`config.mk`:
```
export PLATFORM = ihp-sg13g2
export DESIGN_NAME = seq_shift_unit
export DESIGN_NICKNAME = d
export VERILOG_FILES = /design/src/rtl/seq_shift_unit.sv
export SDC_FILE = /design/constraint.sdc
export NUM_CORES = 1
export LEC_CHECK = 0
export ABC_CLOCK_PERIOD_IN_PS = 1300
export BUFFER_PORTS_ARGS = -buffer_cell sg13g2_buf_4
export CAP_MARGIN = 5
export CORE_MARGIN = 24
export CORE_UTILIZATION = 50
export DETAILED_ROUTE_END_ITERATION = 16
export PLACE_DENSITY = 0.72
export SLEW_MARGIN = 0
export SYNTH_ARGS = -nofsm -noshare
export SYNTH_HDL_FRONTEND = slang
export SYNTH_SLANG_ARGS = --single-unit
```
`constraint.sdc`:
```
create_clock -name clk -period 1.3 [get_ports clk]
set_input_delay 0.26 -clock clk [delete_from_list [all_inputs] [get_ports clk]]
set_output_delay 0.26 -clock clk [all_outputs]
set_load 0.01 [all_outputs]
```
`src/rtl/seq_shift_unit.sv`:
```
// rtl/seq_shift_unit.sv - multi-cycle shifter, one bit position per clock, busy/done handshake
module seq_shift_unit #(
  parameter int DATA_LENGTH = 12,
  parameter int SHAMT_W     = $clog2(DATA_LENGTH)
) (
  input  logic                   clk,
  input  logic                   reset_n,
  input  logic                   start,
  input  logic [2:0]             mode,
  input  logic [SHAMT_W-1:0]     amount,
  input  logic [DATA_LENGTH-1:0] data_in,
  output logic                   busy,
  output logic                   done,
  output logic [DATA_LENGTH-1:0] data_out,
  output logic                   carry_out
);

  typedef enum logic [1:0] {
    S_IDLE  = 2'd0,
    S_SHIFT = 2'd1,
    S_DONE  = 2'd2
  } state_t;

  localparam logic [2:0] MODE_LSL = 3'b000;
  localparam logic [2:0] MODE_LSR = 3'b001;
  localparam logic [2:0] MODE_ASR = 3'b010;
  localparam logic [2:0] MODE_ROL = 3'b011;
  localparam logic [2:0] MODE_ROR = 3'b100;

  state_t                 r_state;
  state_t                 w_next_state;
  logic [SHAMT_W-1:0]     r_cnt;
  logic [2:0]             r_mode;
  logic [DATA_LENGTH-1:0] r_data;
  logic                   r_carry;
  logic [DATA_LENGTH-1:0] w_step_data;
  logic                   w_step_carry;
  logic                   w_reserved;

  // Reserved modes collapse to a zero-step operation at capture time.
  assign w_reserved = (mode > MODE_ROR);

  // State register.
  always_ff @(posedge clk or negedge reset_n) begin
    if (!reset_n) begin
      r_state <= S_IDLE;
    end else begin
      r_state <= w_next_state;
    end
  end

  // Next-state logic: SHIFT leaves only once the step counter has run out.
  always_comb begin
    w_next_state = r_state;
    case (r_state)
      S_IDLE:  if (start) w_next_state = S_SHIFT;
      S_SHIFT: if (r_cnt == '0) w_next_state = S_DONE;
      S_DONE:  w_next_state = S_IDLE;
      default: w_next_state = S_IDLE;
    endcase
  end

  // Single-bit step of the working register for the captured mode.
  always_comb begin
    w_step_data  = r_data;
    w_step_carry = r_carry;
    case (r_mode)
      MODE_LSL: begin
        w_step_data  = {r_data[DATA_LENGTH-2:0], 1'b0};
        w_step_carry = r_data[DATA_LENGTH-1];
      end
      MODE_LSR: begin
        w_step_data  = {1'b0, r_data[DATA_LENGTH-1:1]};
        w_step_carry = r_data[0];
      end
      MODE_ASR: begin
        w_step_data  = {r_data[DATA_LENGTH-1], r_data[DATA_LENGTH-1:1]};
        w_step_carry = r_data[0];
      end
      MODE_ROL: begin
        w_step_data  = {r_data[DATA_LENGTH-2:0], r_data[DATA_LENGTH-1]};
        w_step_carry = r_data[DATA_LENGTH-1];
      end
      MODE_ROR: begin
        w_step_data  = {r_data[0], r_data[DATA_LENGTH-1:1]};
        w_step_carry = r_data[0];
      end
      default: begin
        w_step_data  = r_data;
        w_step_carry = r_carry;
      end
    endcase
  end

  // Datapath: capture on accepted start, then one step per SHIFT cycle until the count is exhausted.
  always_ff @(posedge clk or negedge reset_n) begin
    if (!reset_n) begin
      r_cnt   <= '0;
      r_mode  <= '0;
      r_data  <= '0;
      r_carry <= 1'b0;
    end else begin
      case (r_state)
        S_IDLE: begin
          if (start) begin
            r_data  <= data_in;
            r_mode  <= mode;
            r_cnt   <= w_reserved ? '0 : amount;
            r_carry <= 1'b0;
          end
        end
        S_SHIFT: begin
          if (r_cnt != '0) begin
            r_data  <= w_step_data;
            r_carry <= w_step_carry;
            r_cnt   <= r_cnt - 1'b1;
          end
        end
        default: begin
        end
      endcase
    end
  end

  assign busy      = (r_state == S_SHIFT);
  assign done      = (r_state == S_DONE);
  assign data_out  = r_data;
  assign carry_out = r_carry;

endmodule
```
==> impl_metrics.toml, run 1 <==
[finish]
layout_commonest_cell = "buf_4"
drive_gt1_frac = 0.173
final_cell_mix = "41 x buf_4, 32 x buf_1, 31 x o21ai_1, 23 x a21oi_1"
nNetsFinal = 306
antennaDiodeCount = 0
final_cells = 284
syn2layout_area_growth_pct = 20.3

[cts]
postCtsSetupBuffers = 0
postCtsHoldBufs = 0
clockRootBuffer = "buf_4"
clock_latency_ns = 0.19
tritoncts = "built"
cts_num_sinks = 22
cts_inserted_buffers = 5
htree_levels = 2
clockBufferDepth = 2
cts.clk_slew.worst_paths_ns = 0.04
post_cts_resized = 0

[hold_path]
min_from = "amount[0]"
hp-class = "input pin to flip-flop"

[sta]
finClkSkew_ns = 0.00343
rsz0062_at_grt = "false"
drv_fanout = 0
clock.fmax_ghz = 0.848
finalHoldViolCount = 0
setup_tns_ns = 0
maxSlewHeadroom = 0.906
slew_violations = 0
period_needed_ns = 1.18
setup_viol = 0
tightest_slew_ns = 0.237
min_period_over_period = 0.907

[synth]
synth_nets = 248
synth.distinct_cells = 28
yosysSeqAreaShare = 0.342
synthFlopType = "dfrbpq_1"
netlist_instances = 226
yosys_warnings = 1
synthesis.area_mm2 = 0.00315
synth_area_per_cell_um2 = 13.9
ys_ff_latch = 22

[route]
wl_um = 7050
vias_per_cell = 6.35
drt_pass1_iterations = 4
vias = 1802
antenna_left = 0
drcViolationCount = 0
drt_iter0_markers = 144
routedWlPerCell_um = 24.8

[global_routing]
grt_use_metal4 = 0
grt_pass1_wl_um = 11200
use_metal3 = 0.0916
grt_max_degree = 9
grt_usage = 0.0602
grt_pass1_vias = 1788
busiest_layer = "Metal2"
gr-usage-metal2 = 0.157
grt_overflow = 0
antenna_found_initial = 0

[worst_setup_path]
crit_type = "flip-flop to flip-flop"
worstSetupEndpointType = "flip-flop"
reg2regPathDepth = 6
crit_path_frequent_cell = "buf_1"
worstPathMaxFanout = 8
cp-start-kind = "flip-flop"
slowest_stage = "dfrbpq_1"
crit_required_ns = 1.38
r2r-end = "data_out[2]$_DFFE_PN0P_"
worstReg2RegStart = "r_cnt[0]$_DFFE_PN0P_"
path_cells = "or4_1 > a22oi_1 > buf_1 > buf_1 > or3_1 > o21ai_1"
startpoint = "r_cnt[0]$_DFFE_PN0P_"
reg2reg_slack_ns = 0.12
cp.arrival_ns = 1.26
slowest_delay_ns = 0.22
endpoint = "data_out[2]$_DFFE_PN0P_"

[placement]
dpl.cell_count = 277
portBuffers = 36
routabilityCongestion = 0.507
dp_hpwl_um = 5590

[floorplan]
num_io_pins = 37
nWellTaps = 0
fp.dieH_um = 127
start_util = 0.526
die_width_um = 127
dieArea_mm2 = 0.0162
coreArea_mm2 = 0.00599
rows = 20

[status]
status = "finished clean"

[flow_run]
drv_cap = 0
## sequential cells by signal, summed over array words and instances (netlist names)
signal     count
r_mode         3
carry_out      1
r_state        2
data_out      12
r_cnt          4
## layout make-up
cell class	instances	area, µm²
multi-input combinational	175	1780
clock inverter	2	10.9
clock buffer	5	72.6
inverter	6	38.1
fill	338	2200
timing repair buffer	74	809
sequential	22	1080
## logic make-up (layout without fill, tap and decap cells)
| kind of cell | after synthesis | count (layout) | synth area share |
|---|---|---|---|
| AO/OA/AOI/OAI | 62 | 62 | 0.188 |
| flip-flops | 22 | 22 | 0.342 |
| XOR/XNOR | 3 | 3 | 0.0138 |
| buffers and inverters | 29 | 87 | 0.0927 |
| multiplexers | 5 | 5 | 0.0288 |
| AND/OR/NAND/NOR | 105 | 105 | 0.334 |
## cells in the mapped netlist (all sizes together) (3+ instances only)
cell type,number,area share
o21ai,31,0.089
a21oi,23,0.066
inv,6,0.012
a221oi,3,0.014
nand2,7,0.016
nand2b,12,0.035
dfrbpq,22,0.34
nor4,21,0.076
or3,22,0.089
nor2b,4,0.012
mux2,5,0.029
buf,23,0.081
nor2,16,0.037
or2,11,0.032
a21o,3,0.012
nand3,5,0.014
## metal layers
metal,vias to the layer above,routed length (µm)
Metal1,945,-
Metal2,815,3810
Metal3,42,3070
Metal4,0,168
Metal5,-,0
## metrics by stage
| step | utilization | setup slack (ns) | area [µm²] | hold WS [ns] |
|---|---|---|---|---|
| after floorplan | - | 0.320 | 3150 | 0.250 |
| after global placement | 0.619 | 0.191 | 3710 | 0.279 |
| after detailed placement | 0.619 | 0.137 | 3710 | 0.288 |
| after CTS | 0.633 | 0.127 | 3790 | 0.237 |
| after global routing | 0.633 | 0.00790 | 3790 | 0.235 |
| final | 0.633 | 0.121 | 3790 | 0.241 |
## worst min-delay path by stage
| stage | to | slack, ns | depth (start not counted) |
|---|---|---|---|
| after floorplan | r_state[1]$_DFFE_PN0P_ | 0.25 | 1 |
| after global placement | r_state[1]$_DFFE_PN0P_ | 0.28 | 1 |
| after detailed placement | r_state[1]$_DFFE_PN0P_ | 0.29 | 1 |
| after CTS | r_cnt[0]$_DFFE_PN0P_ | 0.24 | 3 |
| after global routing | r_cnt[0]$_DFFE_PN0P_ | 0.23 | 3 |
| final | r_cnt[0]$_DFFE_PN0P_ | 0.24 | 3 |
## critical path, delay by kind of cell, from the launching register on
kind | cells | cell delay [ns]
buffers and inverters | 2 | 0.34
DFF | 1 | 0.22
and+or+nand+nor | 2 | 0.36
AOI/OAI and AO/OA | 2 | 0.16
Power of run 1 is not shown: default switching activity piles up to over one toggle a cycle in this logic, so the estimate is an artifact.
==> run 2, diff against run 1 <==
--- a/config.mk
+++ b/config.mk
@@ -6,12 +6,12 @@
 export NUM_CORES = 1
 export LEC_CHECK = 0
 export ABC_CLOCK_PERIOD_IN_PS = 1300
-export BUFFER_PORTS_ARGS = -buffer_cell sg13g2_buf_4
 export CAP_MARGIN = 5
 export CORE_MARGIN = 24
 export CORE_UTILIZATION = 50
 export DETAILED_ROUTE_END_ITERATION = 16
-export PLACE_DENSITY = 0.72
+export DONT_BUFFER_PORTS = 1
+export PLACE_DENSITY = 0.65
 export SLEW_MARGIN = 0
 export SYNTH_ARGS = -nofsm -noshare
 export SYNTH_HDL_FRONTEND = slang
==> run 2 against run 1 <==
  * Cell count is 14% lower
  * Global-route usage is 0.20 points lower
  * Count of clock-buffer cells in the layout stayed put
  * Critical path depth stayed put
  * Register-to-register slack hardly changed
  * Clock skew is 0.0010 ns higher
  * Critical endpoint is now data_out[9]$_DFFE_PN0P_
  * Hold slack worse by 0.079 ns
  * Highest routed layer unchanged
  * Sequential cell count stayed put
  * First-iteration DRC count is 3.5% lower
==> impl_metrics.toml, run 2 (synthesized netlist as in run 1, its figures left out) <==
[cts]
cts_num_sinks = 22
htree_levels = 2
cts.clk_slew.worst_paths_ns = 0.05
post_cts_resized = 0
clockBufferDepth = 2
clock_latency_ns = 0.19
postCtsSetupBuffers = 0
postCtsHoldBufs = 0
tritoncts = "built"
cts_inserted_buffers = 5
clockRootBuffer = "buf_4"

[sta]
tightest_slew_ns = 0.270
drv_fanout = 0
finalHoldViolCount = 0
rsz0062_at_grt = "false"
slew_violations = 0
clock.fmax_ghz = 0.858
finClkSkew_ns = 0.00447
min_period_over_period = 0.896
maxSlewHeadroom = 0.892
period_needed_ns = 1.16
setup_viol = 0
setup_tns_ns = 0

[worst_setup_path]
worstReg2RegStart = "r_state[0]$_DFFE_PN0P_"
r2r-end = "data_out[9]$_DFFE_PN0P_"
reg2regPathDepth = 6
cp-start-kind = "flip-flop"
crit_required_ns = 1.36
worstPathMaxFanout = 7
worstSetupEndpointType = "flip-flop"
crit_type = "flip-flop to flip-flop"
reg2reg_slack_ns = 0.14
cp.arrival_ns = 1.23

[floorplan]
coreArea_mm2 = 0.00599
rows = 20
start_util = 0.526
dieArea_mm2 = 0.0162
fp.dieH_um = 127
die_width_um = 127
nWellTaps = 0
num_io_pins = 37

[route]
vias_per_cell = 6.82
wl_um = 6680
drcViolationCount = 0
drt_pass1_iterations = 4
antenna_left = 0
drt_iter0_markers = 139
vias = 1672
routedWlPerCell_um = 27.3

[flow_run]
drv_cap = 0

[placement]
dpl.cell_count = 238
routabilityCongestion = 0.516
dp_hpwl_um = 5050
portBuffers = 0

[global_routing]
gr-usage-metal2 = 0.145
grt_pass1_vias = 1625
grt_overflow = 0
grt_pass1_wl_um = 10600
grt_use_metal4 = 0
antenna_found_initial = 0
grt_max_degree = 23
use_metal3 = 0.0938
grt_usage = 0.0583
busiest_layer = "Metal2"

[finish]
syn2layout_area_growth_pct = 2.88
drive_gt1_frac = 0.0449
final_cell_mix = "31 x o21ai_1, 31 x buf_1, 23 x a21oi_1, 22 x or3_1, 22 x dfrbpq_1"
final_cells = 245
largest_register_ffs = 12
antennaDiodeCount = 0
nNetsFinal = 267

[hold_path]
hp-class = "input pin to asynchronous set/reset pin"

[status]
status = "finished clean"
[run 2: cell types whose count changed in the layout (fill, tap and decap cells not counted), sizes merged]
cell,previous run,this run
buf,79,40
[run 2: final cells by class]
class | count | area, µm²
inverter | 6 | 38.1
sequential | 22 | 1080
clock inverter | 2 | 10.9
timing repair buffer | 35 | 261
fill | 360 | 2750
clock buffer | 5 | 72.6
multi-input combinational | 175 | 1780
[run 2: how the worst max path moves through the flow]
stage | start | end | cells past startpoint
3_5_place_dp | r_cnt[0]$_DFFE_PN0P_ | data_out[7]$_DFFE_PN0P_ | 6
2_1_floorplan | r_cnt[0]$_DFFE_PN0P_ | r_cnt[0]$_DFFE_PN0P_ | 6
5_1_grt | r_state[0]$_DFFE_PN0P_ | data_out[9]$_DFFE_PN0P_ | 6
6_report | r_state[0]$_DFFE_PN0P_ | data_out[9]$_DFFE_PN0P_ | 6
4_1_cts | r_state[0]$_DFFE_PN0P_ | data_out[9]$_DFFE_PN0P_ | 6
3_3_place_gp | r_mode[1]$_DFFE_PN0P_ | data_out[11]$_DFFE_PN0P_ | 6
[run 2: stage by stage]
stage | hold slack [ns] | instance area, µm² | utilization | setup slack, ns
floorplan | 0.250 | 3150 | - | 0.320
global placement | 0.275 | 3160 | 0.527 | 0.201
detailed placement | 0.272 | 3160 | 0.527 | 0.163
CTS | 0.157 | 3240 | 0.541 | 0.132
global route | 0.151 | 3240 | 0.541 | 0.0200
finish | 0.162 | 3240 | 0.541 | 0.135
[run 2: metal layers]
metal   wire, µm  vias to the layer above
Metal5         0                        -
Metal1         -                      865
Metal4       204                        0
Metal3      3090                       42
Metal2      3390                      765
[run 2: critical path, cell delays in order (launching register included)]
cell,delay (ns)
dfrbpq_1,0.22
nand2b_1,0.12
buf_1,0.16
nor2_1,0.18
buf_1,0.21
o21ai_1,0.09
o21ai_1,0.05
Power of run 2 is left out for the same reason.
==> run 3, diff against run 2 <==
--- a/config.mk
+++ b/config.mk
@@ -5,13 +5,14 @@
 export SDC_FILE = /design/constraint.sdc
 export NUM_CORES = 1
 export LEC_CHECK = 0
+export ABC_AREA = 1
 export ABC_CLOCK_PERIOD_IN_PS = 1300
 export CAP_MARGIN = 5
 export CORE_MARGIN = 24
 export CORE_UTILIZATION = 50
 export DETAILED_ROUTE_END_ITERATION = 16
 export DONT_BUFFER_PORTS = 1
-export PLACE_DENSITY = 0.65
+export PLACE_DENSITY = 0.66
 export SLEW_MARGIN = 0
 export SYNTH_ARGS = -nofsm -noshare
 export SYNTH_HDL_FRONTEND = slang
==> run 3 against run 2 <==
  * Utilization is 0.12 points higher
  * Cell area decreased by 19%
  * Die area decreased by 13%
  * Critical endpoint is now busy
  * Largest cell class unchanged
  * Highest routed layer unchanged
==> impl_metrics.toml, run 3 <==
[finish]
fin_util = 0.542
layout_commonest_cell = "nand2_1"
drive_gt1_frac = 0.163
syn2layout_area_growth_pct = 3.73
finalInstanceArea_mm2 = 0.00262
fillCellCount = 296
nNetsFinal = 224
final_cell_mix = "39 x nand2_1, 30 x nand3_1, 23 x nor2_1, 22 x dfrbpq_1, 17 x nand2_2"
antennaDiodeCount = 0
largest_register_ffs = 12

[worst_setup_path]
reg2regPathDepth = 8
worstPathMaxFanout = 8
slowest_stage = "dfrbpq_1"
crit_type = "flip-flop to output pin"
cp.arrival_ns = 0.93
path_cells = "inv_1 > nor2_2 > buf_1 > buf_2"
worstSetupEndpointType = "output pin"
cp-start-kind = "flip-flop"
crit_required_ns = 1.04
slowest_delay_ns = 0.20

[sta]
slew_violations = 0
fin_ws_ns = 0.109
drv_fanout = 0
finalHoldViolCount = 0
setup_tns_ns = 0
period_needed_ns = 1.19
setup_viol = 0
finClkSkew_ns = 0.00356
clock.fmax_ghz = 0.840
tightest_slew_ns = 0.218
maxSlewHeadroom = 0.913
min_period_over_period = 0.916
rsz0062_at_grt = "false"

[placement]
portBuffers = 0
dp_slack_ns = 0.183
routabilityCongestion = 0.518
place_area_mm2 = 0.00254
dp_hpwl_um = 3910

[route]
drt_iter0_markers = 106
wl_um = 4950
drcViolationCount = 0
wl_metal3_um = 2270
antenna_left = 0
routedWlPerCell_um = 24.5
wl_metal2_um = 2570
drt_pass1_iterations = 4
vias_per_cell = 5.80
vias = 1171
dr_wl_metal4_um = 105

[global_routing]
grt_overflow = 0
grt_max_degree = 23
antenna_found_initial = 0
grt_pass1_vias = 1228
grt_pass1_wl_um = 8000
grt_usage = 0.0511

[synth]
yosys_warnings = 1
synthFlopType = "dfrbpq_1"
ys_ff_latch = 22
synth.distinct_cells = 20
yosysSeqAreaShare = 0.426
synth.area.top_cells = "dfrbpq_1 43%, nand2_1 11%, nand3_1 11%, nand2_2 7.3%, nor2_1 6.6%"
synth_top_area_cell = "dfrbpq_1"
netlist_instances = 189
synth_area_per_cell_um2 = 13.4
synth_top_area_share = 0.426
synthesis.area_mm2 = 0.00253
yosysMostFrequentCell = "nand2_1"
synth_nets = 211
netlist_top_cells_count = "39 x nand2_1, 30 x nand3_1, 23 x nor2_1"

[flow_run]
drv_cap = 0

[floorplan]
dieArea_mm2 = 0.0142
die_width_um = 119
coreArea_mm2 = 0.00483
start_util = 0.523
num_io_pins = 37
nWellTaps = 0
fp.dieH_um = 119
rows = 18

[cts]
tritoncts = "built"
cts_num_sinks = 22
cts.clk_slew.worst_paths_ns = 0.05
postCtsHoldBufs = 0
clockBufferDepth = 2
cts_inserted_buffers = 5
clockRootBuffer = "buf_4"
htree_levels = 2
clock_latency_ns = 0.19

[hold_path]
hp-class = "input pin to asynchronous set/reset pin"

[status]
status = "finished clean"
==> run 3: cell count changes after synthesis, moves of 11 or more <==
| cell | delta |
|---|---|
| a21oi_1 | -13 |
| nand3_1 | +25 |
| nand2_1 | +32 |
| or2_1 | -11 |
| o21ai_1 | -24 |
| nor4_1 | -20 |
| or3_1 | -22 |
| nand2_2 | +17 |
==> run 3: final cells by class <==
cell class	count	area, µm²	share of cell area
Clock buffer	5	72.6	0.0277
Sequential cell	22	1080	0.411
Multi-Input combinational cell	145	1280	0.487
Inverter	12	65.3	0.0249
Timing Repair Buffer	16	120	0.0457
Clock inverter	2	10.9	0.00415
==> run 3: routing by layer <==
layer	track usage	part of all wire	vias to the layer above
Metal1	-	-	648
Metal3	0.0829	0.46	22
Metal2	0.127	0.52	501
Metal5	0	0	-
Metal4	0	0.021	0
==> run 3: kinds of logic (layout without fill, tap and decap cells) <==
| logic type | after synthesis | count (layout) | synth area share |
|---|---|---|---|
| AO/OA/AOI/OAI | 19 | 19 | 0.0703 |
| XOR/XNOR | 2 | 2 | 0.0115 |
| flip-flops | 22 | 22 | 0.426 |
| AND/OR/NAND/NOR | 123 | 123 | 0.416 |
| multiplexers | 1 | 1 | 0.00718 |
| buffers and inverters | 22 | 35 | 0.0689 |
==> run 3: timing repair <==
item,4_1_cts,5_1_grt
resized for setup,0,1
endpoints found under the setup margin,0,1
setup buffers,0,0
hold endpoints to repair,0,0
==> run 3: path summary, 6_finish.rpt <==
check                                        from                       to  slack, ns
setup / recovery           r_state[0]$_DFFE_PN0P_                     busy       0.11
hold reg to reg              r_cnt[3]$_DFFE_PN0P_     r_cnt[3]$_DFFE_PN0P_       0.31
hold / removal                            reset_n    r_mode[1]$_DFFE_PN0P_       0.16
min in group clk                          mode[2]    r_mode[2]$_DFFE_PN0P_       0.18
setup reg to reg           r_state[0]$_DFFE_PN0P_  data_out[6]$_DFFE_PN0P_       0.18
max in group asynchronous                 reset_n  data_out[6]$_DFFE_PN0P_       1.11
==> run 3: stage by stage <==
step	hold WS [ns]	cells
2_1_floorplan	0.281	189
3_3_place_gp	0.293	195
3_5_place_dp	0.298	195
4_1_cts	0.168	202
5_1_grt	0.158	202
6_report	0.162	202
==> run 3: worst max-delay path, delay by kind of cell (launching register included) <==
family / cells / cell delay (ns)
AND/OR/NAND/NOR: 1 / 0.11
flip-flops: 1 / 0.20
buffers and inverters: 3 / 0.43
Power of run 3 is left out for the same reason.
